## config.mk

```make
export PLATFORM = ihp-sg13g2
export DESIGN_NAME = ls_ctrl_seq
export DESIGN_NICKNAME = d
export VERILOG_FILES = /design/src/rtl/ls_ctrl_pkg.sv /design/src/rtl/ls_ctrl_seq_mem_wait_timer.sv /design/src/rtl/ls_ctrl_seq.sv
export SDC_FILE = /design/constraint.sdc
export NUM_CORES = 1
export LEC_CHECK = 0
export BUFFER_PORTS_ARGS = -buffer_cell sg13g2_buf_2
export CORE_AREA = 22 22 85 88
export DETAILED_ROUTE_END_ITERATION = 8
export DIE_AREA = 0 0 107 110
export PLACE_DENSITY = 0.61
export SETUP_SLACK_MARGIN = 0.4
export SYNTH_ARGS = -nofsm -noshare
export SYNTH_HDL_FRONTEND = slang
export SYNTH_SLANG_ARGS = --single-unit
```

## constraint.sdc

```tcl
create_clock -name Clock -period 1.23 [get_ports Clock]
set_clock_uncertainty 0.05 [all_clocks]
set_input_delay 0.123 -clock Clock [delete_from_list [all_inputs] [get_ports Clock]]
set_output_delay 0.123 -clock Clock [all_outputs]
set_load 0.02 [all_outputs]
```

## src/rtl/ls_ctrl_pkg.sv

```systemverilog
// Shared types and default encodings for the ld/ldi/st control sequencer.
package ls_ctrl_pkg;

  localparam int         OPC_W_DEF       = 5;
  localparam logic [4:0] OPC_LD_DEF      = 5'b00000;
  localparam logic [4:0] OPC_LDI_DEF     = 5'b00001;
  localparam logic [4:0] OPC_ST_DEF      = 5'b00010;
  localparam logic [4:0] ALU_ADD_DEF     = 5'b00000;
  localparam int         MEM_TIMEOUT_DEF = 8;

  typedef enum logic [3:0] {
    S_IDLE,
    S_T0,
    S_T1,
    S_T2,
    S_T3,
    S_T4,
    S_T5,
    S_T6,
    S_T7,
    S_DONE,
    S_ERR
  } state_t;

endpackage

```

## src/rtl/ls_ctrl_seq_mem_wait_timer.sv

```systemverilog
// Counts stalled memory-wait cycles and flags the cycle that reaches the limit.
// Only instantiated when LS_CTRL_TIMEOUT_EN is defined.
module mem_wait_timer #(
  parameter int LIMIT = 8
) (
  input  logic clk,
  input  logic rst_n,
  input  logic clear,
  input  logic inc,
  output logic expire
);

  localparam int CW = $clog2(LIMIT + 1);

  logic [CW-1:0] count;

  // The stalled cycle that would bring the count up to LIMIT is the one that expires.
  assign expire = inc && (count == CW'(LIMIT - 1));

  always_ff @(posedge clk or negedge rst_n) begin
    if (!rst_n) begin
      count <= '0;
    end else if (clear || expire) begin
      count <= '0;
    end else if (inc) begin
      count <= count + CW'(1);
    end
  end

endmodule

```

## src/rtl/ls_ctrl_seq.sv

```systemverilog
// Moore sequencer driving Datapath strobes for ld/ldi/st: fetch, execute, memory handshakes.
// Define LS_CTRL_TIMEOUT_EN to bound each memory wait at MEM_TIMEOUT stalled cycles.
module ls_ctrl_seq
  import ls_ctrl_pkg::*;
#(
  parameter int               OPC_W   = OPC_W_DEF,
  parameter logic [OPC_W-1:0] OPC_LD  = OPC_W'(OPC_LD_DEF),
  parameter logic [OPC_W-1:0] OPC_LDI = OPC_W'(OPC_LDI_DEF),
  parameter logic [OPC_W-1:0] OPC_ST  = OPC_W'(OPC_ST_DEF),
  parameter logic [4:0]       ALU_ADD = ALU_ADD_DEF
`ifdef LS_CTRL_TIMEOUT_EN
  , parameter int             MEM_TIMEOUT = MEM_TIMEOUT_DEF
`endif
) (
  input  logic             Clock,
  input  logic             Clear,
  input  logic             Start,
  input  logic [OPC_W-1:0] Opcode,
  input  logic             Mem_Ready,
  output logic             IncPC,
  output logic             Read,
  output logic             Write,
  output logic             PC_Out,
  output logic             MDR_Out,
  output logic             ZLO_Out,
  output logic             C_Out,
  output logic             PC_In,
  output logic             MDR_In,
  output logic             MAR_In,
  output logic             IR_In,
  output logic             Y_In,
  output logic             ZLO_In,
  output logic             G_RA,
  output logic             G_RB,
  output logic             BA_Out,
  output logic             R_In,
  output logic             R_Out,
  output logic [4:0]       CONTROL,
  output logic             Busy,
  output logic             Done,
  output logic             Error
);

  state_t           state_q, state_d;
  logic [OPC_W-1:0] opc_q;
  logic             op_ld, op_ldi, op_st, opc_legal;
  logic             timeout_hit;

  assign op_ld     = (opc_q == OPC_LD);
  assign op_ldi    = (opc_q == OPC_LDI);
  assign op_st     = (opc_q == OPC_ST);
  assign opc_legal = (Opcode == OPC_LD) || (Opcode == OPC_LDI) || (Opcode == OPC_ST);

`ifdef LS_CTRL_TIMEOUT_EN
  logic in_wait;

  assign in_wait = (state_q == S_T1) ||
                   ((state_q == S_T6) && op_ld) ||
                   ((state_q == S_T7) && op_st);

  mem_wait_timer #(
    .LIMIT (MEM_TIMEOUT)
  ) u_timer (
    .clk    (Clock),
    .rst_n  (Clear),
    .clear  (!in_wait || Mem_Ready),
    .inc    (in_wait && !Mem_Ready),
    .expire (timeout_hit)
  );
`else
  assign timeout_hit = 1'b0;
`endif

  always_ff @(posedge Clock or negedge Clear) begin
    if (!Clear) begin
      state_q <= S_IDLE;
      opc_q   <= '0;
    end else begin
      state_q <= state_d;
      if (state_q == S_T3) begin
        opc_q <= Opcode;
      end
    end
  end

  // Next state plus strobe decode; strobes depend only on the state register and latched opcode.
  always_comb begin
    state_d = state_q;
    IncPC   = 1'b0;
    Read    = 1'b0;
    Write   = 1'b0;
    PC_Out  = 1'b0;
    MDR_Out = 1'b0;
    ZLO_Out = 1'b0;
    C_Out   = 1'b0;
    PC_In   = 1'b0;
    MDR_In  = 1'b0;
    MAR_In  = 1'b0;
    IR_In   = 1'b0;
    Y_In    = 1'b0;
    ZLO_In  = 1'b0;
    G_RA    = 1'b0;
    G_RB    = 1'b0;
    BA_Out  = 1'b0;
    R_In    = 1'b0;
    R_Out   = 1'b0;
    CONTROL = 5'b0;
    Busy    = (state_q != S_IDLE);
    Done    = 1'b0;
    Error   = 1'b0;
    case (state_q)
      S_IDLE: begin
        if (Start) state_d = S_T0;
      end
      S_T0: begin
        PC_Out  = 1'b1;
        MAR_In  = 1'b1;
        IncPC   = 1'b1;
        state_d = S_T1;
      end
      S_T1: begin
        Read   = 1'b1;
        MDR_In = 1'b1;
        if (Mem_Ready)        state_d = S_T2;
        else if (timeout_hit) state_d = S_ERR;
      end
      S_T2: begin
        MDR_Out = 1'b1;
        IR_In   = 1'b1;
        state_d = S_T3;
      end
      S_T3: begin
        G_RB    = 1'b1;
        BA_Out  = 1'b1;
        Y_In    = 1'b1;
        state_d = opc_legal ? S_T4 : S_ERR;
      end
      S_T4: begin
        C_Out   = 1'b1;
        ZLO_In  = 1'b1;
        CONTROL = ALU_ADD;
        state_d = S_T5;
      end
      S_T5: begin
        ZLO_Out = 1'b1;
        if (op_ldi) begin
          G_RA    = 1'b1;
          R_In    = 1'b1;
          state_d = S_DONE;
        end else begin
          MAR_In  = 1'b1;
          state_d = S_T6;
        end
      end
      S_T6: begin
        MDR_In = 1'b1;
        if (op_st) begin
          G_RA    = 1'b1;
          R_Out   = 1'b1;
          state_d = S_T7;
        end else begin
          Read = 1'b1;
          if (Mem_Ready)        state_d = S_T7;
          else if (timeout_hit) state_d = S_ERR;
        end
      end
      S_T7: begin
        MDR_Out = 1'b1;
        if (op_st) begin
          Write = 1'b1;
          if (Mem_Ready)        state_d = S_DONE;
          else if (timeout_hit) state_d = S_ERR;
        end else begin
          G_RA    = 1'b1;
          R_In    = 1'b1;
          state_d = S_DONE;
        end
      end
      S_DONE: begin
        Done    = 1'b1;
        state_d = S_IDLE;
      end
      S_ERR: begin
        Error   = 1'b1;
        state_d = S_IDLE;
      end
      default: state_d = S_IDLE;
    endcase
  end

endmodule

```

## ihp-sg13g2_excerpts/config.mk

```make
# Some lines of ihp-sg13g2/config.mk
# The design's config.mk overrides what is set with ?=.
export DONT_USE_CELLS += \
sg13g2_lgcp_1 \
sg13g2_sighold \
sg13g2_slgcp_1 \
sg13g2_dfrbp_2
export IO_PLACER_V ?= Metal2
export IO_PLACER_H ?= Metal3
export MIN_ROUTING_LAYER    ?= Metal2
export MAX_ROUTING_LAYER    ?= Metal5
```

## ihp-sg13g2_excerpts/tech.lef

```lef
# Some lines of ihp-sg13g2/lef/sg13g2_tech.lef
LAYER Metal1
  TYPE ROUTING ;
  DIRECTION HORIZONTAL ;
  PITCH 0.42 ;
  WIDTH 0.16 ;
END Metal1
LAYER Metal2
  TYPE ROUTING ;
  DIRECTION VERTICAL ;
  PITCH 0.48 ;
  WIDTH 0.20 ;
END Metal2
LAYER Metal3
  TYPE ROUTING ;
  DIRECTION HORIZONTAL ;
  PITCH 0.42 ;
  WIDTH 0.20 ;
END Metal3
LAYER Metal4
  TYPE ROUTING ;
  DIRECTION VERTICAL ;
  PITCH 0.48 ;
  WIDTH 0.20 ;
END Metal4
LAYER Metal5
  TYPE ROUTING ;
  DIRECTION HORIZONTAL ;
  PITCH 0.42 ;
  WIDTH 0.20 ;
END Metal5
# Some lines of ihp-sg13g2/lef/sg13g2_stdcell.lef
SITE CoreSite
  CLASS CORE ;
  SIZE 0.48 BY 3.78 ;
END CoreSite
```

## ihp-sg13g2_excerpts/setRC.tcl

```tcl
# Some lines of ihp-sg13g2/setRC.tcl
# Resistance in kohm and capacitance in pF, per um of wire. Final timing uses extracted values instead.
set_layer_rc -layer Metal2 -resistance 2.53519E-03 -capacitance 1.69121E-04
set_layer_rc -layer Metal3 -resistance 1.54329E-03 -capacitance 1.82832E-04
set_layer_rc -layer Metal4 -resistance 6.31424E-04 -capacitance 1.66454E-04
set_layer_rc -layer Metal5 -resistance 6.84051E-04 -capacitance 8.57431E-05
set_wire_rc -signal -resistance 2.07259E-03 -capacitance 1.73072E-04
set_wire_rc -clock -resistance 2.48603E-03 -capacitance 1.44812E-04
```

## ihp-sg13g2_excerpts/cells.lib

```liberty
/* An excerpt, not the whole library; the values are those that the flow read. Cells: for some kinds
   of gate, the type with the most instances after synthesis of the first run. Some cells of the
   worst setup path after layout of the first run are included. Delay tables are given for some arcs
   of that path. Where several tables fit an arc's edges, the slowest sets its delay; tables that
   set no delay on this path are left out. Other cells, attributes and tables are omitted. */
/* ihp-sg13g2/lib/sg13g2_stdcell_typ_1p20V_25C.lib */
library (sg13g2_stdcell_typ_1p20V_25C) {
  delay_model : table_lookup;
  capacitive_load_unit (1,pf);
  leakage_power_unit : "1pW";
  time_unit : "1ns";
  voltage_unit : "1V";
  nom_temperature : 25;
  nom_voltage : 1.2;
  operating_conditions (sg13g2_stdcell_typ_1p20V_25C) {
    process : 1;
    temperature : 25;
    voltage : 1.2;
  }
  lu_table_template (TIMING_DELAY_7x7ds1) {
    variable_1 : input_net_transition;
    variable_2 : total_output_net_capacitance;
  }
  cell (sg13g2_a21o_1) {
    area : 12.7008;
    pin (X) {
      direction : "output";
      function : "((A1*A2)+B1)";
      max_capacitance : 0.3;
      timing () {
        related_pin : "B1";
        timing_sense : positive_unate;
        timing_type : combinational;
        when : "(A1 * !A2)";
        cell_fall (TIMING_DELAY_7x7ds1) {
          index_1 ("0.0186, 0.0966, 0.174, 0.3294, 0.6408, 1.263, 2.5074");
          index_2 ("0.001, 0.0234, 0.039, 0.0648, 0.108, 0.18, 0.3");
          values ( \
            "0.0901402, 0.154753, 0.190701, 0.248833, 0.345181, 0.505336, 0.771759", \
            "0.12255, 0.187535, 0.223801, 0.282021, 0.378277, 0.538487, 0.805015", \
            "0.146158, 0.212662, 0.249121, 0.307515, 0.404032, 0.564307, 0.83072", \
            "0.180788, 0.24963, 0.286374, 0.344934, 0.441959, 0.602351, 0.869126", \
            "0.228856, 0.303456, 0.340949, 0.39918, 0.496167, 0.656833, 0.923722", \
            "0.291131, 0.376099, 0.414691, 0.472539, 0.569275, 0.729958, 0.997325", \
            "0.370661, 0.475097, 0.517637, 0.578478, 0.676273, 0.835808, 1.10286" \
          );
        }
      }
    }
    pin (A1) {
      direction : "input";
      capacitance : 0.00271758;
    }
    pin (A2) {
      direction : "input";
      capacitance : 0.00280734;
    }
    pin (B1) {
      direction : "input";
      capacitance : 0.00263163;
    }
  }
  cell (sg13g2_buf_1) {
    area : 7.2576;
    cell_leakage_power : 110.317;
    pin (X) {
      direction : "output";
      function : "A";
      max_capacitance : 0.3;
    }
    pin (A) {
      direction : "input";
      capacitance : 0.00226339;
    }
  }
  cell (sg13g2_buf_2) {
    area : 9.072;
    pin (X) {
      direction : "output";
      function : "A";
      max_capacitance : 0.6;
      timing () {
        related_pin : "A";
        timing_sense : positive_unate;
        timing_type : combinational;
        cell_fall (TIMING_DELAY_7x7ds1) {
          index_1 ("0.0186, 0.0966, 0.174, 0.3294, 0.6408, 1.263, 2.5074");
          index_2 ("0.001, 0.0468, 0.078, 0.1296, 0.216, 0.36, 0.6");
          values ( \
            "0.0610477, 0.122568, 0.157706, 0.215185, 0.311077, 0.470558, 0.736255", \
            "0.0973287, 0.160149, 0.195372, 0.252816, 0.348678, 0.508213, 0.773823", \
            "0.121182, 0.185907, 0.221283, 0.278717, 0.374545, 0.533945, 0.799671", \
            "0.154834, 0.224317, 0.259635, 0.317004, 0.4127, 0.572011, 0.837483", \
            "0.200369, 0.278554, 0.314848, 0.371552, 0.466412, 0.625818, 0.890958", \
            "0.25536, 0.348347, 0.386094, 0.442896, 0.537948, 0.696205, 0.961124", \
            "0.323575, 0.436744, 0.478766, 0.539276, 0.635419, 0.794093, 1.05872" \
          );
        }
      }
    }
    pin (A) {
      direction : "input";
      capacitance : 0.00261926;
    }
  }
  cell (sg13g2_dfrbpq_1) {
    area : 48.9888;
    cell_leakage_power : 510.516;
    pin (Q) {
      direction : "output";
      function : "IQ";
      max_capacitance : 0.3;
    }
    pin (CLK) {
      direction : "input";
      capacitance : 0.00276968;
    }
    pin (D) {
      direction : "input";
      capacitance : 0.00141962;
    }
    pin (RESET_B) {
      direction : "input";
      capacitance : 0.00508666;
    }
    ff (IQ,IQN) {
      clear : "RESET_B'";
      clocked_on : "CLK";
      next_state : "D";
    }
  }
  cell (sg13g2_nand2b_1) {
    area : 9.072;
    cell_leakage_power : 128.618;
    pin (Y) {
      direction : "output";
      function : "!(!A_N*B)";
      max_capacitance : 0.3;
    }
    pin (A_N) {
      direction : "input";
      capacitance : 0.00224218;
    }
    pin (B) {
      direction : "input";
      capacitance : 0.00302537;
    }
  }
  cell (sg13g2_nor2_1) {
    area : 7.2576;
    cell_leakage_power : 82.9235;
    pin (Y) {
      direction : "output";
      function : "!(A+B)";
      max_capacitance : 0.3;
    }
    pin (A) {
      direction : "input";
      capacitance : 0.00304068;
    }
    pin (B) {
      direction : "input";
      capacitance : 0.00291906;
    }
  }
  cell (sg13g2_o21ai_1) {
    area : 9.072;
    pin (Y) {
      direction : "output";
      function : "!((A1+A2)*B1)";
      max_capacitance : 0.3;
      timing () {
        related_pin : "A2";
        timing_sense : negative_unate;
        timing_type : combinational;
        cell_fall (TIMING_DELAY_7x7ds1) {
          index_1 ("0.0186, 0.0966, 0.174, 0.3294, 0.6408, 1.263, 2.5074");
          index_2 ("0.001, 0.0234, 0.039, 0.0648, 0.108, 0.18, 0.3");
          values ( \
            "0.0393224, 0.133673, 0.19786, 0.304057, 0.481726, 0.777599, 1.27088", \
            "0.0625656, 0.168741, 0.233757, 0.340186, 0.518086, 0.81456, 1.30742", \
            "0.0752713, 0.197652, 0.26575, 0.373535, 0.551716, 0.848064, 1.34173", \
            "0.0903018, 0.244209, 0.320506, 0.435625, 0.617644, 0.914489, 1.40805", \
            "0.105905, 0.314431, 0.408094, 0.540585, 0.739224, 1.04678, 1.54334", \
            "0.119384, 0.412472, 0.536391, 0.703169, 0.938571, 1.28172, 1.80436", \
            "0.127418, 0.532428, 0.707497, 0.935265, 1.23622, 1.65535, 2.25106" \
          );
        }
      }
    }
    pin (A1) {
      direction : "input";
      capacitance : 0.00337155;
    }
    pin (A2) {
      direction : "input";
      capacitance : 0.0033406;
    }
    pin (B1) {
      direction : "input";
      capacitance : 0.00320963;
    }
  }
}
```

# Cells and area after synthesis of the first run, for the excerpt's cell types
[synth_cell_usage]
columns = ["cell", "count", "total_area_um2"]
rows = [
  ["buf_1", 10, 72.6],
  ["nor2_1", 10, 72.6],
  ["dfrbpq_1", 9, 440.9],
  ["nand2b_1", 8, 72.6],
  ["o21ai_1", 5, 45.4],
  ["a21o_1", 2, 25.4],
  ["buf_2", 1, 9.1],
  ["types not in the excerpt (22)", 50, 584.2],
  ["total", 95, 1322.7],
]

# Worst setup path after layout of the first run, arc by arc
# Loads are pin plus wire capacitance. Wire resistance can move a delay away from a plain table lookup.
[layout_path_start]
kind = "register to register"
launch_clk_at_ns = 0.1547
[layout_path_arcs]
columns = ["cell", "pins", "edge_in_out", "wire_delay_in_ns", "in_slew_ns", "fanout", "load_cap_pF", "cell_delay_ns"]
rows = [
  ["dfrbpq_1", "CLK -> Q", "rise -> fall", 0.0000, 0.0550, 2, 0.0092, 0.1920],
  ["nor3_2", "A -> Y", "fall -> rise", 0.0001, 0.0371, 2, 0.0092, 0.1123],
  ["nand3b_1", "C -> Y", "rise -> fall", 0.0002, 0.0916, 2, 0.0086, 0.1316],
  ["buf_1", "A -> X", "fall -> fall", 0.0001, 0.0971, 1, 0.0044, 0.0941],
  ["buf_2", "A -> X", "fall -> fall", 0.0000, 0.0259, 2, 0.0166, 0.0854],
  ["buf_8", "A -> X", "fall -> fall", 0.0002, 0.0374, 3, 0.0138, 0.0765],
  ["buf_1", "A -> X", "fall -> fall", 0.0001, 0.0213, 1, 0.0048, 0.0631],
  ["a22oi_1", "A2 -> Y", "fall -> rise", 0.0001, 0.0245, 1, 0.0083, 0.1065],
  ["o21ai_1", "A2 -> Y", "rise -> fall", 0.0001, 0.1090, 1, 0.0104, 0.1102],
  ["a21o_1", "B1 -> X", "fall -> fall", 0.0001, 0.0800, 1, 0.0044, 0.1254],
]
[layout_path_end]
arrival_time_ns = 1.2528
required_time_ns = 1.2269
slack_ns = -0.0259

==> impl_results.md, run 1 <==
- Status: finished with violations
- Failing checks: negative setup slack
- Critical Path AT: 1250 ps
- Detailed-route DRC error count: 0
- Final wirelength: 4.45 mm
- Antenna cells: 0
- Die X: 107 um
- Clock Sinks: 9
- Grt total ovfl: 0
- Largest family of logic cells by synthesized area: simple AND/OR/NAND/NOR gates
- Worst reg2reg path depth: 9
- Worst hold endpoint: opc_q[0]
- FF-to-FF Start: opc_q[2]
- Register area: 452 um2
- Area leader, netlist: dfrbpq_1
- Max-fanout violation count: 0
- Register area share after synthesis: 33.3%
- Multi-input gate area: 840 um2
- Initial DRC Count: 89
- Hold Fails Final Rpt: 0
- Pin count of the biggest net entering global routing: 9
- XOR/XNOR Fraction of Synth Area: 1.10%
- Fraction of the mapped netlist area in simple logic gates: 33.7%
- Min-Delay Path Class: in2reg
- Post-DP Area: 1590 um2
- Initial antenna violation count: 0
- PortBufs: 28
- DIE AREA: 11800 um2
- Synth top area cells: dfrbpq_1 33%, mux2_1 8.2%, buf_1 5.5%
- DPL Wire Length: 2.72 mm
- Upper clock frequency limit: 796 MHz
- CP Capture Type: register
- First-pass GRT wire length: 6.07 mm
- Final min period: 1260 ps
- P_leak: 133 nW
- Max-cap check violation count: 0
- Die H: 110 um
- Crit path kind: reg2reg
- CTS buffer count: 3
- Synth top area share: 33.3%
- IO Pins: 35
- Hold Path Cell Cnt: 2
- Vias in the first global route: 867
- Design Area, Final: 2370 um2
- Tcrit/Tclk final: 102%
- Worst R2R Setup Slack: -30 ps
- Well Taps: 0
- Initial Utilization: 32.7%
- Vias: 954
- Nets: 173
- Peak supply drop: 6.45 mV
- Pre-CTS WS: 25.0 ps
- Hold buffer count at CTS: 0
- Wire length per cell: 27.3 um
- CTS tree: done
- Mux share of post-synthesis cell area: 9.74%
- Hold Startpoint: Opcode[0]
- Pins Over Slew Limit: 0
- Worst-Skew Late Latency: 150 ps
- Pwr dens: 1090 nW/um2
- Slew headroom: 90.0%
- Synth Instances: 95
- CP Launch Type: register
- Register bit total from synthesis: 9
- Routed Antenna Nets: 0
- CP max FO: 3
- Root buffer cell: buf_2
- Setup ws final: -25.9 ps
- RSZ-0062 raised after global routing: true
- All-Layer GR Usage: 4.85%
- Terminus of the critical flop-to-flop path: state_q[2]
- WP data required: 1230 ps
- Core box area: 4040 um2
- Layout overhead on the synthesized area: 79.4%
- Share of cells above drive strength 1: 52.8%
- Setup Viol. Count Final: 4
- Average size of a mapped cell: 13.9 um2
- CTS H-Tree Depth: 1
- Yosys warnings: 1
- Fill count: 201
- DRT Pass-1 Iters: 4
- Max clock buf depth: 2
- Mapped Area: 1320 um2
- Worst slew pin tran: 250 ps
- CTS clk-pin slew, worst paths: 50 ps
- Netlist cell types: 29
- Gpl congestion: 0.522
- Core Rows: 17
- Compound-Gate Fraction of Synth Area: 10.4%
- Detailed-route vias per instance: 5.85
==> registers in the layout, summed over array words and instances (netlist names) <==
register / cells
opc_q: 5
state_q: 4
==> stage by stage <==
stage	TNS (ps)	hold slack (ps)	utilization, %	std cells	power (mW)
finish	-39.6	113	58.7	163	2.59
global route	-470	102	58.7	163	2.72
CTS	0	108	52.7	156	2.26
detailed placement	0	272	39.2	124	1.65
global placement	0	269	39.2	124	1.64
floorplan	0	170	-	100	1.44
==> logic make-up after synthesis <==
logic type | count (synthesis)
xor gates and xnor gates | 1
buffers and inverters | 18
other | 1
AOI/OAI and AO/OA | 13
DFF | 9
and+or+nand+nor | 46
muxes | 7
==> what timing repair did <==
item,in CTS,in global routing
gates resized for setup,44,22
setup buffers,28,7
setup endpoints to repair,29,29
pin swaps,9,12
==> metal layers <==
layer	global-route usage, %	up-vias	wire length (um)
Metal1	-	456	-
Metal2	13.6	444	2580
Metal3	6.21	54	1580
Metal4	0.449	0	286
Metal5	0	-	0
==> worst max-delay path by stage <==
stage	end	from	slack (ps)	cells past startpoint
2_1_floorplan	opc_q[2]	state_q[3]	110	4
3_3_place_gp	state_q[1]	opc_q[2]	30	5
3_5_place_dp	state_q[1]	opc_q[2]	30	5
4_1_cts	G_RA	opc_q[2]	5	6
5_1_grt	G_RA	opc_q[4]	-80	6
6_report	state_q[2]	opc_q[2]	-30	9
==> Yosys cell counts <==
library cell	number
nand4_1	1
nand2_1	3
nor2b_1	2
nor3_2	2
mux2_1	6
a22oi_1	1
and2_1	1
dfrbpq_1	9
nor2_1	10
buf_2	1
nand2b_2	1
nand2b_1	8
nor3_1	4
o21ai_1	5
and3_1	1
tielo	1
a221oi_1	2
mux2_2	1
a21oi_1	3
buf_1	10
buf_4	3
nand3_1	1
a21o_1	2
nor4_1	3
inv_1	4
xnor2_1	1
or4_1	2
or2_1	4
nand3b_1	3
==> layout make-up <==
class / instances / area share, %
Clock buffer: 3 / 1.15
Clock inverter: 1 / 0.229
Inverter: 4 / 1.07
Multi-Input combinational cell: 67 / 35.4
Sequential cell: 9 / 19.0
Tie cell: 6 / 1.83
Timing Repair Buffer: 73 / 41.3
==> where the power goes <==
part           internal [mW]  switching (mW)
clock network         0.0508          0.0611
logic                  0.996           0.799
registers              0.611          0.0769
total                   1.66           0.937
==> worst max-delay path: stages, from the launching register on <==
cell      delay [ps]
dfrbpq_1         190
nor3_2           110
nand3b_1         130
buf_1             90
buf_2             90
buf_8             80
buf_1             60
a22oi_1          110
o21ai_1          110
a21o_1           130
==> cell usage in the layout (no fill, tap or decap), drive strengths merged, types with 4 or more instances in the layout <==
master  synthesis  final
nor2           10     10
mux2            7      7
nand2b          9      9
dfrbpq          9      9
nor3            6      6
tielo           1      6
buf            14     76
inv             4      5
or2             4      4
o21ai           5      5
(Power assumes the default switching activity.)
==> inputs of run 2 (changes only) <==
==> constraint.sdc (replaced) <==
create_clock -name Clock -period 1.37 [get_ports Clock]
set_clock_uncertainty 0.05 [all_clocks]
set_input_delay 0.137 -clock Clock [delete_from_list [all_inputs] [get_ports Clock]]
set_output_delay 0.137 -clock Clock [all_outputs]
set_load 0.02 [all_outputs]
==> run 2 against run 1 <==
Hold slack better by 6.7 ps. Flip-flop and latch count is the same. Highest routed layer unchanged. Core utilization rose by 2.2 points. Count of clock-buffer cells in the layout stayed put. The flow now finishes without violations. Design area grew 3.7%.
==> impl_results.md, run 2 (same netlist as run 1, synthesis figures left out) <==
- Status: finished clean (was finished with violations)
- Core Rows: 17 (unchanged)
- Clock power frac: 4.3% (about the same)
- PortBufs: 28 (unchanged)
- IO Pins: 35 (unchanged)
- Max FFs per register: 5 (unchanged)
- Worst-Skew Late Latency: 160 ps (was 150 ps)
- Initial DRC Count: 87 (was 89)
- Register area: 450 um2 (was 452 um2)
- Final hold slack: 120 ps (was 113 ps)
- Comb power frac: 69.8% (was 69.2%)
- Gpl congestion: 0.499 (was 0.522)
- Hold Fails Final Rpt: 0 (unchanged)
- Sequential power share: 26.0% (was 26.5%)
- Commonest non-fill, non-tap cells in the layout: 30 x buf_2, 22 x buf_1, 19 x buf_8 (was 29 x buf_2, 22 x buf_1, 21 x buf_8)
- Clock Sinks: 9 (unchanged)
- Die X: 107 um (unchanged)
- Pin count of the biggest net entering global routing: 9 (unchanged)
- Vias in the first global route: 834 (was 867)
- Hold buffer count at CTS: 0 (unchanged)
- Share of cells above drive strength 1: 50.9% (was 52.8%)
- Crit path buf inv count: 1 (was 4)
- Crit path kind: reg2out (was reg2reg)
- Critical-path top delay cell: dfrbpq_1 (unchanged)
- DIE AREA: 11800 um2 (unchanged)
- P_sw: 0.833 mW (was 0.937 mW)
- Multi-input gate area: 824 um2 (was 840 um2)
- Detailed-route DRC error count: 0 (unchanged)
- Max-cap check violation count: 0 (unchanged)
- P_leak: 132 nW (was 133 nW)
- Max clock buf depth: 2 (unchanged)
- Upper clock frequency limit: 765 MHz
- Peak supply drop: 5.12 mV (was 6.45 mV)
- Pre-CTS WS: 251 ps (was 25.0 ps)
- Routed length on Metal4: 75 um (was 286 um)
- Vias: 894 (was 954)
- CP Capture Type: output port (was register)
- CTS buffer count: 3 (unchanged)
- Crit-path max cell delay: 200 ps (was 190 ps)
- Grt total ovfl: 0 (unchanged)
- Setup ws final: 62.6 ps (was -25.9 ps)
- Worst slew pin tran: 256 ps (was 250 ps)
- CP Launch Type: register (unchanged)
- Root buffer cell: buf_2 (unchanged)
- Internal power: 1.56 mW (was 1.66 mW)
- Largest registers: opc_q: 5 flops, state_q: 4 flops (unchanged)
- DPL Wire Length: 2.75 mm (was 2.72 mm)
- Slew headroom: 89.8% (was 90.0%)
- Routed Antenna Nets: 0 (unchanged)
- Min-Delay Path Class: in2reg (unchanged)
- CTS tree: done (unchanged)
- Layout overhead on the synthesized area: 86.1% (was 79.4%)
- Wire length per cell: 25.7 um (was 27.3 um)
- Detailed-route vias per instance: 5.48 (was 5.85)
- Final wirelength: 4.19 mm (was 4.45 mm)
- Final min period: 1310 ps
- First-pass GRT wire length: 5.85 mm (was 6.07 mm)
- CP max FO: 2 (was 3)
- Pins Over Slew Limit: 0 (unchanged)
- DRT Metal2 WL: 2.51 mm (was 2.58 mm)
- Tcrit/Tclk final: 95.4%
- Hold Startpoint: Opcode[1] (was Opcode[0])
- Antenna cells: 0 (unchanged)
- CTS H-Tree Depth: 1 (unchanged)
- Max-fanout violation count: 0 (unchanged)
- CP startpoint: opc_q[2] (unchanged)
- Nets: 173 (unchanged)
- RSZ-0062 raised after global routing: true (unchanged)
- DRT Pass-1 Iters: 4 (unchanged)
- Critical path cell sequence: nor3_2, nand3b_1, o21ai_1, and3_2, or2_1, buf_8 (was nor3_2, nand3b_1, buf_1, buf_2, buf_8, buf_1, a22oi_1, o21ai_1, a21o_1)
- Commonest non-fill, non-tap cell in the layout: buf_2 (unchanged)
- Fill count: 188 (was 201)
- Setup Viol. Count Final: 0 (was 4)
- Initial antenna violation count: 0 (unchanged)
- All-Layer GR Usage: 4.66% (was 4.85%)
- FF-to-FF Start: opc_q[2] (unchanged)
- Well Taps: 0 (unchanged)
- Switching power share of the total: 34.9% (was 36.1%)
- Critical Path AT: 1120 ps (was 1250 ps)
- Core box area: 4040 um2 (unchanged)
- Delay-heaviest family, CP: simple AND/OR/NAND/NOR gates (was compound AO/OA/AOI/OAI gates)
- WP data required: 1180 ps (was 1230 ps)
- Largest Register: opc_q (unchanged)
- Initial Utilization: 32.7% (unchanged)
- Die H: 110 um (unchanged)
- CTS clk-pin slew, worst paths: 60 ps (was 50 ps)
- Pwr dens: 970 nW/um2 (was 1090 nW/um2)
- Metal3 wire len: 1.60 mm (was 1.58 mm)
[run 2: changes by cell type in the layout (fill, tap and decap cells not counted), moves of 2 or more]
cell,before,now
inv_2,2,0
inv_4,0,2
buf_4,3,0
buf_16,1,5
buf_8,21,19
[run 2: area by class of cell]
type                       instances  area share, %
tie                                6           1.77
timing repair buffer              73           43.8
clock buffer                       3           1.11
sequential                         9           18.3
multi-input combinational         67           33.5
inverter                           4           1.33
clock inverter                     1          0.221
[run 2: metal layers]
metal	share of wire [%]	vias up	global-route usage [%]
Metal1	-	455	-
Metal2	60	419	13.4
Metal3	38	20	6.11
Metal4	1.8	0	0
Metal5	0	-	0
[run 2: final timing paths]
check / to / cells past startpoint / slack [ps]
max: G_RA / 6 / 60
min in group asynchronous: state_q[2] / 1 / 140
max in group asynchronous: opc_q[2] / 2 / 910
max reg2reg: state_q[1] / 7 / 100
min reg2reg: opc_q[1] / 1 / 290
min: opc_q[1] / 2 / 120
[run 2: metrics by stage]
step	power, mW	TNS [ps]	util, %	std cells	cell area, um2
4_1_cts	2.06	0	52.6	149	2120
3_3_place_gp	1.47	0	39.3	126	1590
6_report	2.39	0	60.9	163	2460
3_5_place_dp	1.49	0	39.3	126	1590
5_1_grt	2.52	-21.1	60.9	163	2460
2_1_floorplan	1.26	0	-	100	1390
[run 2: power by group through the flow]
| stage | combinational (mW) | sequential [mW] | clock [mW] |
|---|---|---|---|
| finish | 1.67 | 0.621 | 0.102 |
| floorplan | 0.673 | 0.586 | 0 |
| detailed placement | 0.866 | 0.624 | 0 |
| CTS | 1.34 | 0.619 | 0.103 |
| global placement | 0.857 | 0.618 | 0 |
| global route | 1.77 | 0.630 | 0.118 |
[run 2: worst reg2reg max path, stage delays in order (launching register included)]
cell	delay [ps]
dfrbpq_1	200
nor3_2	130
nand3b_1	190
buf_1	130
buf_8	90
a221oi_1	180
nor2_1	80
mux2_1	120
[run 2: what timing repair did]
| item | 4_1_cts | 5_1_grt |
|---|---|---|
| setup buffers | 19 | 14 |
| gates cloned | 0 | 0 |
| gates resized for setup | 47 | 28 |
| pin swaps | 10 | 17 |
| setup endpoints to repair | 29 | 29 |
==> inputs of run 3 (changes only) <==
==> constraint.sdc (replaced) <==
create_clock -name Clock -period 1.6 [get_ports Clock]
set_clock_uncertainty 0.05 [all_clocks]
set_input_delay 0.16 -clock Clock [delete_from_list [all_inputs] [get_ports Clock]]
set_output_delay 0.16 -clock Clock [all_outputs]
set_load 0.02 [all_outputs]
==> run 3 against run 2 <==
Design area down 27%. Hold slack better by 27 ps. Worst setup slack improved by 270 ps. Via count is 14% lower. Critical endpoint is now state_q[1]. Core utilization is 16 points lower. Die area unchanged. Sequential power shrank 14%. Flip-flop and latch count is the same. Count of clock-buffer cells in the layout did not move. Critical path type is now reg2reg. Register-to-register slack better by 230 ps.
==> impl_results.md, run 3 (same netlist as run 1, synthesis figures left out) <==
- Final min period: 1270 ps
- Max clock buf depth: 2 (unchanged)
- CTS H-Tree Depth: 1 (unchanged)
- CP max FO: 4 (was 2)
- Nets: 153 (was 173)
- Metal3 wire len: 1.16 mm (was 1.60 mm)
- Detailed-route DRC error count: 0 (unchanged)
- Vias in the first global route: 739 (was 834)
- Pin count of the biggest net entering global routing: 9 (unchanged)
- IO Pins: 35 (unchanged)
- CTS clk-pin slew, worst paths: 50 ps (was 60 ps)
- Routed length on Metal4: 5 um (was 75 um)
- Routed Antenna Nets: 0 (unchanged)
- Peak supply drop: 3.10 mV (was 5.12 mV)
- Upper clock frequency limit: 789 MHz
- Antenna cells: 0 (unchanged)
- Pwr dens: 836 nW/um2 (was 970 nW/um2)
- Largest registers: opc_q: 5 flops, state_q: 4 flops (unchanged)
- Initial DRC Count: 75 (was 87)
- Max-cap check violation count: 0 (unchanged)
- Comb power frac: 59.2% (was 69.8%)
- Min-Delay Path Class: in2reg (unchanged)
- WP data required: 1590 ps (was 1180 ps)
- P_leak: 148 nW (was 132 nW)
- Core box area: 4040 um2 (unchanged)
- Final core occ: 44.7% (was 60.9%)
- Well Taps: 0 (unchanged)
- Tcrit/Tclk final: 79.2%
- DPL Wire Length: 2.66 mm (was 2.75 mm)
- Commonest non-fill, non-tap cells in the layout: 33 x buf_2, 18 x buf_1, 9 x nor2_1 (was 30 x buf_2, 22 x buf_1, 19 x buf_8)
- CTS tree: done (unchanged)
- Largest Register: opc_q (unchanged)
- DIE AREA: 11800 um2 (unchanged)
- Die X: 107 um (unchanged)
- Switching power share of the total: 37.5% (was 34.9%)
- Setup Viol. Count Final: 0 (unchanged)
- Vias: 770 (was 894)
- Internal power: 0.944 mW (was 1.56 mW)
- Crit path kind: reg2reg (was reg2out)
- Design Area, Final: 1810 um2 (was 2460 um2)
- Worst-Skew Late Latency: 150 ps (was 160 ps)
- CP Launch Type: register (unchanged)
- Pins Over Slew Limit: 0 (unchanged)
- P_sw: 0.566 mW (was 0.833 mW)
- Gpl congestion: 0.494 (was 0.499)
- Initial antenna violation count: 0 (unchanged)
- Root buffer cell: buf_2 (unchanged)
- Grt total ovfl: 0 (unchanged)
- All-Layer GR Usage: 4.01% (was 4.66%)
- Setup ws final: 332 ps (was 62.6 ps)
- Sequential power share: 35.2% (was 26.0%)
- Share of cells above drive strength 1: 37.1% (was 50.9%)
- Critical Path AT: 1260 ps (was 1120 ps)
- Hold buffer count at CTS: 0 (unchanged)
- Core Rows: 17 (unchanged)
- Status: finished clean (unchanged)
- Post-DP Area: 1550 um2 (was 1590 um2)
- PortBufs: 28 (unchanged)
- CTS buffer count: 3 (unchanged)
- First-pass GRT wire length: 5.11 mm (was 5.85 mm)
- Die H: 110 um (unchanged)
- RSZ-0062 raised after global routing: true (unchanged)
- Pre-CTS WS: 393 ps (was 251 ps)
- Wire length per cell: 23.4 um (was 25.7 um)
- Max FFs per register: 5 (unchanged)
- Final wirelength: 3.35 mm (was 4.19 mm)
- Worst R2R Setup Slack: 330 ps (was 100 ps)
- Slew headroom: 90.2% (was 89.8%)
- Commonest non-fill, non-tap cell in the layout: buf_2 (unchanged)
- Clock Sinks: 9 (unchanged)
- Hold Fails Final Rpt: 0 (unchanged)
- Final hold slack: 147 ps (was 120 ps)
- DRT Metal2 WL: 2.19 mm (was 2.51 mm)
- CP Capture Type: register (was output port)
- Worst slew pin tran: 245 ps (was 256 ps)
- Layout overhead on the synthesized area: 36.5% (was 86.1%)
- Detailed-route vias per instance: 5.38 (was 5.48)
- Clock power frac: 5.6% (was 4.3%)
- Max-fanout violation count: 0 (unchanged)
- Initial Utilization: 32.7% (unchanged)
- DRT Pass-1 Iters: 3 (was 4)
- TNS Setup: 0 ps (unchanged)
## run 3: changes by cell type in the layout (fill, tap and decap cells not counted), sizes merged
| cell | before | now |
|---|---|---|
| buf | 76 | 56 |
## run 3: metrics by stage
| stage | instances | power (mW) |
|---|---|---|
| final | 143 | 1.51 |
| after global routing | 143 | 1.60 |
| after CTS | 138 | 1.43 |
| after detailed placement | 123 | 1.25 |
| after global placement | 123 | 1.24 |
| after floorplan | 100 | 1.05 |
## run 3: path summary, 6_finish.rpt
kind                            from          to  cells past startpoint
setup / recovery            opc_q[2]  state_q[1]                      6
hold / removal             Opcode[1]    opc_q[1]                      2
setup reg to reg            opc_q[2]  state_q[1]                      6
hold reg to reg             opc_q[1]    opc_q[1]                      1
max in group asynchronous      Clear    opc_q[2]                      2
min in group asynchronous      Clear  state_q[2]                      1
## run 3: cell type report
cell class	count	area [um2]
clock buffer	3	27.2
clock inverter	1	5.44
multi-input combinational	67	764
inverter	4	23.6
sequential	9	448
timing repair buffer	53	494
tie	6	43.5
fill	258	2240
## run 3: critical path, cell delays in order, from the launching register on
cell	delay (ps)
dfrbpq_1	190
nor3_2	110
nand3b_1	190
buf_2	140
or4_1	200
nand3_1	90
mux2_1	180
## run 3: routing by layer
| layer | vias to the layer above | part of all wire (%) | global-route usage (%) |
|---|---|---|---|
| Metal4 | 0 | 0.15 | 0 |
| Metal3 | 2 | 34 | 4.84 |
| Metal1 | 415 | - | - |
| Metal2 | 353 | 65 | 12.0 |
| Metal5 | - | 0 | 0 |
## run 3: power groups by stage
stage,Sequential [mW],Combinational (mW),Clock (mW)
2_1_floorplan,0.499,0.552,0
3_3_place_gp,0.526,0.714,0
3_5_place_dp,0.527,0.721,0
4_1_cts,0.526,0.814,0.0871
5_1_grt,0.536,0.973,0.0927
6_report,0.531,0.894,0.0846
## run 3: what timing repair did
item	CTS	global route
pin swaps	5	6
endpoints found under the setup margin	12	17
resized for setup	13	10
setup buffers	11	5
